### config.mk
export PLATFORM = ihp-sg13g2
export DESIGN_NAME = pw_width_sequencer
export DESIGN_NICKNAME = d
export VERILOG_FILES = /design/src/rtl/pw_seq_pkg.sv /design/src/rtl/pw_seq_fifo.sv /design/src/rtl/pw_width_sequencer.sv
export SDC_FILE = /design/constraint.sdc
export NUM_CORES = 1
export LEC_CHECK = 0
export BUFFER_PORTS_ARGS = -buffer_cell sg13g2_buf_4
export CAP_MARGIN = 20
export CORE_MARGIN = 20
export CORE_UTILIZATION = 58
export CTS_CLUSTER_SIZE = 4
export DETAILED_ROUTE_END_ITERATION = 12
export PLACE_DENSITY = 0.92
export SLEW_MARGIN = 20
export SYNTH_ARGS = -nofsm -noshare
export SYNTH_HDL_FRONTEND = slang
export SYNTH_SLANG_ARGS = --single-unit
### constraint.sdc
create_clock -name clk -period 1.4 [get_ports clk]
set_input_delay 0.07 -clock clk [delete_from_list [all_inputs] [get_ports clk]]
set_output_delay 0.07 -clock clk [all_outputs]
set_load 0.03 [all_outputs]
### src/rtl/pw_seq_pkg.sv
// rtl/pw_seq_pkg.sv - shared constants and FSM state type for the pulse-width sequencer
package pw_seq_pkg;

  localparam int W_BITS_DEF = 13;
  localparam int W_MAX_DEF  = 8191;

  typedef enum logic [2:0] {
    IDLE,
    WAIT_FRAME,
    LOAD,
    WAIT_DONE,
    DONE
  } pw_state_e;

endpackage

### src/rtl/pw_seq_fifo.sv
// rtl/pw_seq_fifo.sv - synchronous command FIFO with registered read data and occupancy level
module pw_seq_fifo
  import pw_seq_pkg::*;
#(
  parameter int WIDTH = W_BITS_DEF,
  parameter int DEPTH = 4
) (
  input  logic                     clk,
  input  logic                     reset_n,
  input  logic                     wr_en,
  input  logic [WIDTH-1:0]         wr_data,
  input  logic                     rd_en,
  output logic [WIDTH-1:0]         rd_data,
  output logic                     full,
  output logic                     empty,
  output logic [$clog2(DEPTH):0]   level
);

  localparam int AW = $clog2(DEPTH);
  localparam int LW = AW + 1;

  logic [WIDTH-1:0] mem [DEPTH];
  logic [AW-1:0]    wr_ptr;
  logic [AW-1:0]    rd_ptr;
  logic [AW-1:0]    rd_ptr_next;
  logic             do_wr;
  logic             do_rd;

  assign full        = (level == LW'(DEPTH));
  assign empty       = (level == '0);
  assign do_wr       = wr_en & ~full;
  assign do_rd       = rd_en & ~empty;
  assign rd_ptr_next = do_rd ? rd_ptr + 1'b1 : rd_ptr;

  always_ff @(posedge clk) begin
    if (do_wr) begin
      mem[wr_ptr] <= wr_data;
    end
  end

  // Head is re-read every cycle, so a word written into an empty FIFO is visible one cycle later.
  always_ff @(posedge clk or negedge reset_n) begin
    if (!reset_n) begin
      wr_ptr  <= '0;
      rd_ptr  <= '0;
      level   <= '0;
      rd_data <= '0;
    end else begin
      if (do_wr) begin
        wr_ptr <= wr_ptr + 1'b1;
      end
      rd_ptr  <= rd_ptr_next;
      rd_data <= mem[rd_ptr_next];
      case ({do_wr, do_rd})
        2'b10:   level <= level + 1'b1;
        2'b01:   level <= level - 1'b1;
        default: level <= level;
      endcase
    end
  end

endmodule

### src/rtl/pw_width_sequencer.sv
// rtl/pw_width_sequencer.sv - frame-aligned pulse-width loader for the W decoder; PW_SEQ_TIMEOUT_EN adds a dec_done timeout
module pw_width_sequencer
  import pw_seq_pkg::*;
#(
  parameter int W_BITS     = W_BITS_DEF,
  parameter int FIFO_DEPTH = 4,
  parameter int W_MIN      = 1,
  parameter int W_MAX      = W_MAX_DEF,
  parameter int RST_CYC    = 2,
  parameter int TIMEOUT    = 256
) (
  input  logic                          clk,
  input  logic                          reset_n,
  input  logic                          s_valid,
  output logic                          s_ready,
  input  logic [W_BITS-1:0]             s_width,
  input  logic                          frame_tick,
  input  logic                          dec_done,
  output logic [W_BITS-1:0]             W,
  output logic                          dec_reset,
  output logic                          loaded,
  output logic                          rejected,
  output logic                          busy,
  output logic [$clog2(FIFO_DEPTH):0]   fifo_level,
  input  logic                          err_clr,
  output logic                          timeout_err
);

  localparam int          RC_W    = $clog2(RST_CYC + 1);
  localparam logic [31:0] W_MIN_L = 32'(W_MIN);
  localparam logic [31:0] W_MAX_L = 32'(W_MAX);

  pw_state_e         state_q;
  pw_state_e         state_d;
  logic              frame_tick_q;
  logic              dec_done_q;
  logic              tick;
  logic              done_rise;
  logic [31:0]       s_width_ext;
  logic              in_range;
  logic              push_hs;
  logic              wr_en;
  logic              rd_en;
  logic              full;
  logic              empty;
  logic [W_BITS-1:0] rd_data;
  logic [RC_W-1:0]   rst_cnt_q;
  logic              rst_last;
  logic              to_expire;

  assign tick        = frame_tick & ~frame_tick_q;
  assign done_rise   = dec_done & ~dec_done_q;
  assign s_ready     = ~full;
  assign push_hs     = s_valid & s_ready;
  assign s_width_ext = 32'(s_width);
  assign in_range    = (s_width_ext >= W_MIN_L) && (s_width_ext <= W_MAX_L);
  assign wr_en       = push_hs & in_range;
  assign rst_last    = (rst_cnt_q == RC_W'(RST_CYC - 1));

  pw_seq_fifo #(
    .WIDTH (W_BITS),
    .DEPTH (FIFO_DEPTH)
  ) u_fifo (
    .clk     (clk),
    .reset_n (reset_n),
    .wr_en   (wr_en),
    .wr_data (s_width),
    .rd_en   (rd_en),
    .rd_data (rd_data),
    .full    (full),
    .empty   (empty),
    .level   (fifo_level)
  );

  always_comb begin
    state_d = state_q;
    rd_en   = 1'b0;
    case (state_q)
      IDLE: begin
        if (!empty) state_d = WAIT_FRAME;
      end
      WAIT_FRAME: begin
        if (tick) begin
          state_d = LOAD;
          rd_en   = 1'b1;
        end
      end
      LOAD: begin
        if (rst_last) state_d = WAIT_DONE;
      end
      WAIT_DONE: begin
        // A completing edge takes precedence over a coincident timeout.
        if (done_rise)      state_d = DONE;
        else if (to_expire) state_d = IDLE;
      end
      DONE: begin
        state_d = empty ? IDLE : WAIT_FRAME;
      end
      default: state_d = IDLE;
    endcase
  end

  // Outputs are registered from the next state so they line up with the state they describe.
  always_ff @(posedge clk or negedge reset_n) begin
    if (!reset_n) begin
      state_q      <= IDLE;
      frame_tick_q <= 1'b0;
      dec_done_q   <= 1'b0;
      rst_cnt_q    <= '0;
      W            <= '0;
      dec_reset    <= 1'b0;
      loaded       <= 1'b0;
      rejected     <= 1'b0;
      busy         <= 1'b0;
    end else begin
      state_q      <= state_d;
      frame_tick_q <= frame_tick;
      dec_done_q   <= dec_done;
      rst_cnt_q    <= (state_q == LOAD) ? rst_cnt_q + 1'b1 : '0;
      if (rd_en) begin
        W <= rd_data;
      end
      dec_reset    <= (state_d == LOAD);
      loaded       <= (state_d == DONE);
      rejected     <= push_hs & ~in_range;
      busy         <= (state_d != IDLE);
    end
  end

`ifdef PW_SEQ_TIMEOUT_EN
  localparam int TW = $clog2(TIMEOUT + 1);

  logic [TW-1:0] to_cnt_q;
  logic          err_q;

  assign to_expire   = (state_q == WAIT_DONE) && (to_cnt_q == TW'(TIMEOUT - 1));
  assign timeout_err = err_q;

  always_ff @(posedge clk or negedge reset_n) begin
    if (!reset_n) begin
      to_cnt_q <= '0;
      err_q    <= 1'b0;
    end else begin
      to_cnt_q <= (state_q == WAIT_DONE) ? to_cnt_q + 1'b1 : '0;
      if (to_expire && !done_rise) begin
        err_q <= 1'b1;
      end else if (err_clr) begin
        err_q <= 1'b0;
      end
    end
  end
`else
  logic [32:0] unused_cfg;

  assign unused_cfg  = {err_clr, 32'(TIMEOUT)};
  assign to_expire   = 1'b0;
  assign timeout_err = 1'b0;
`endif

endmodule

==> out/qor.yml <==
grt_antenna_before_repair: 0
seqCellArea_mm2: 0.00465
antenna_cells: 0
clock-sinks: 95
dieWidth_um: 157
timing.critical_path.buf_inv: 4
metal4_usage_pct: 0.189
critical_path.endpoint_type: "register"
arrival_ns: 1.55
cts_tree: "built"
grt_usage_pct: 7.61
p_clk_share_pct: 13.8
leakagePower_nw: 299
pwr-share-comb_pct: 30.8
drv_fanout: 1
slew_violations: 0
wl_metal3_mm: 5.12
die_area_mm2: 0.0246
vias: 3008
r2r_start: "u_fifo.level[0]$_DFFE_PN0P_"
synthCells: 355
power.density_mw_per_mm2: 1120
h-tree-depth: 4
drt_iter0_drc: 148
crit_required_ns: 1.62
grt_max_degree: 17
io_buffers: 38
hold_violations: 0
clk_pin_slew_worst_paths_ns: 0.04
place_area_mm2: 0.00897
clock_skew_ns: 0.00377
grt_pass1_wl_mm: 20.5
fin_area_mm2: 0.00968
vias_per_cell: 5.97
dr_wl_metal4_um: 709
fin_ws_ns: 0.0713
drt-total-wl_mm: 13.1
hold_end: "frame_tick_q$_DFF_PN0_"
seq_area_frac_synth_pct: 58.7
hp-class: "in -> reg"
setup_tns_ns: 0
rsz0062_at_grt: "no"
root_buffer: "buf_4"
wl_metal2_mm: 7.26
die_h_um: 157
synth_cell_type_count: 31
drtPass1Iterations: 4
status: "finished with violations"
nNetsFinal: 524
ys_warn_count: 1
r2r_cells: 6
finalCritPeriodShare_pct: 94.9
worstPathCellList: "dlygate4sd3_1, buf_4, nor4_1, nand4_1, buf_2, nand2b_2, nor3_2, buf_1, mux2_1"
top_usage_layer: "Metal2"
grt_use_metal2_pct: 21.2
p_sw_w: 0.00268
drc: 0
gp_congestion: 0.480
io_pins: 41
tapCellCount: 0
setup_viol: 0
insertion_delay_ns: 0.34
final_cells: 504
syn-cell-area_mm2: 0.00793
slew_headroom_pct: 82.9
drive_above_1_share_pct: 16.1
worstSetupPathType: "in -> reg"
p_sw_share_pct: 24.7
violations: "max-fanout violations"
min-delay-start: "frame_tick"
grt_overflow: 0
wl_per_cell_um: 26.0
fillers: 526
rrSetupSlack_ns: 0.08
sequentialPowerShare_pct: 55.4
rows: 30
place_inst: 468
numCtsBuffers: 17
critical_path.slowest_cell: "dlygate4sd3_1"
multiInputGateArea_mm2: 0.00299
ys_ff_latch: 95
post-place-ws_ns: 0.0369
r2r_end: "u_fifo.mem[0][1]$_DFFE_PP_"
final_util_pct: 73.2
cts_buffer_depth: 2
floorplan.initialDensity_pct: 60.0
crit_fanout: 7
first_global_vias: 3044
syn_avg_cell_area_um2: 22.3
area_growth_pct: 22.1
worstSetupStartpointType: "input pin"
core_area_mm2: 0.0132
dp_hpwl_mm: 9.67
peakVddDrop_v: 0.0137
whs_path_depth: 2
metal3_usage_pct: 10.4
maxCapViolCount: 0
postRouteAntennaNets: 0
cp_top_family: "buffers and inverters"
worst_pin_slew_ns: 0.429
slowest_delay_ns: 0.36
fmax_mhz: 753
finalCriticalPeriod_ns: 1.33
internal-power_w: 0.00817
## final cells by class
cell class                      count  share of cell area, %
Tie cell                           53                   3.97
Clock inverter                      1                 0.0562
Clock buffer                       17                   4.05
Sequential cell                    95                   48.1
Timing Repair Buffer              102                   12.7
Multi-Input combinational cell    231                   30.9
Inverter                            5                  0.300
## state kept, by name, indices dropped and copies added, names as in the netlist
signal	flops
frame_tick_q	1
busy	1
u_fifo.rd_data	13
u_fifo.level	3
u_fifo.wr_ptr	2
W	13
dec_done_q	1
dec_reset	1
u_fifo.rd_ptr	2
rejected	1
u_fifo.mem	52
rst_cnt_q	2
loaded	1
state_q	2
## power by group through the flow
stage | logic (W) | registers, W | clock network (W)
finish | 0.00334 | 0.00602 | 0.00150
global route | 0.00361 | 0.00613 | 0.00164
CTS | 0.00332 | 0.00601 | 0.00152
detailed placement | 0.00327 | 0.00604 | 0
global placement | 0.00313 | 0.00597 | 0
floorplan | 0.00224 | 0.00607 | 0
## placed cells by master (no fill, tap or decap), types with 6 or more instances in the layout
master / instances
a21oi_1: 32
nor2b_1: 28
nor3_1: 17
mux2_1: 79
a221oi_1: 14
buf_8: 17
buf_4: 42
buf_2: 11
and2_1: 16
tiehi: 52
nor2_1: 6
buf_1: 32
dfrbpq_1: 95
nand2b_1: 6
dlygate4sd3_1: 17
## synth_stat cells
cell type,n,area [µm²]
a22oi_1,1,10.8
nor3_2,4,65.3
dfrbpq_1,95,4650
nand3_1,2,18.1
buf_1,12,87.1
nor4_2,1,21.8
nand4_1,2,21.8
buf_8,6,142
inv_1,4,21.8
buf_4,1,14.5
inv_2,1,7.26
a21oi_1,32,290
nand2b_2,1,14.5
mux2_1,79,1430
and2_1,16,145
nor2_1,6,43.5
or4_1,1,14.5
buf_2,3,27.2
nand2_1,5,36.3
nor2b_1,28,254
xor2_1,1,14.5
nor2_2,1,10.9
and3_1,1,12.7
nand2b_1,7,63.5
xnor2_1,4,58.1
nor4_1,2,21.8
o21ai_1,5,45.4
nor3_1,18,163
a221oi_1,14,203
tiehi,1,7.26
tielo,1,7.26
## metrics by stage
step | total power [W] | hold slack (ns)
2_1_floorplan | 0.00831 | 0.102
3_3_place_gp | 0.00910 | 0.166
3_5_place_dp | 0.00931 | 0.166
4_1_cts | 0.0108 | 0.194
5_1_grt | 0.0114 | 0.160
6_report | 0.0109 | 0.202
## routing by layer
layer   part of all wire [%]  vias up
Metal1                     -     1593
Metal2                    55     1315
Metal3                    39      100
Metal4                   5.4        0
Metal5                     0        -
## logic make-up after synthesis
family / after synthesis / synth area share, %
compound gates: 52 / 6.93
xor+xnor: 5 / 0.915
buf+inv: 27 / 3.77
flops: 95 / 58.7
mux: 79 / 18.1
other cells: 2 / 0.183
simple gates: 95 / 11.4
## worst max-delay path by stage
stage                                startpoint                           to  depth (start not counted)
finish                              s_width[12]   u_fifo.mem[0][1]$_DFFE_PP_                          9
global route                        s_width[12]  u_fifo.mem[3][11]$_DFFE_PP_                          9
CTS                                 s_width[11]   u_fifo.mem[0][1]$_DFFE_PP_                          9
detailed placement                  s_width[11]   u_fifo.mem[1][6]$_DFFE_PP_                          8
global placement                    s_width[11]  u_fifo.mem[2][12]$_DFFE_PP_                          8
floorplan           u_fifo.level[0]$_DFFE_PN0P_  u_fifo.mem[1][10]$_DFFE_PP_                          7
## timing repair
action | CTS | global route
setup buffers | 0 | 1
endpoints found under the setup margin | 0 | 60
endpoints found under the hold margin | 62 | 0
resized for setup | 0 | 5
hold buffers | 17 | 0
(Power assumes the default switching activity.)
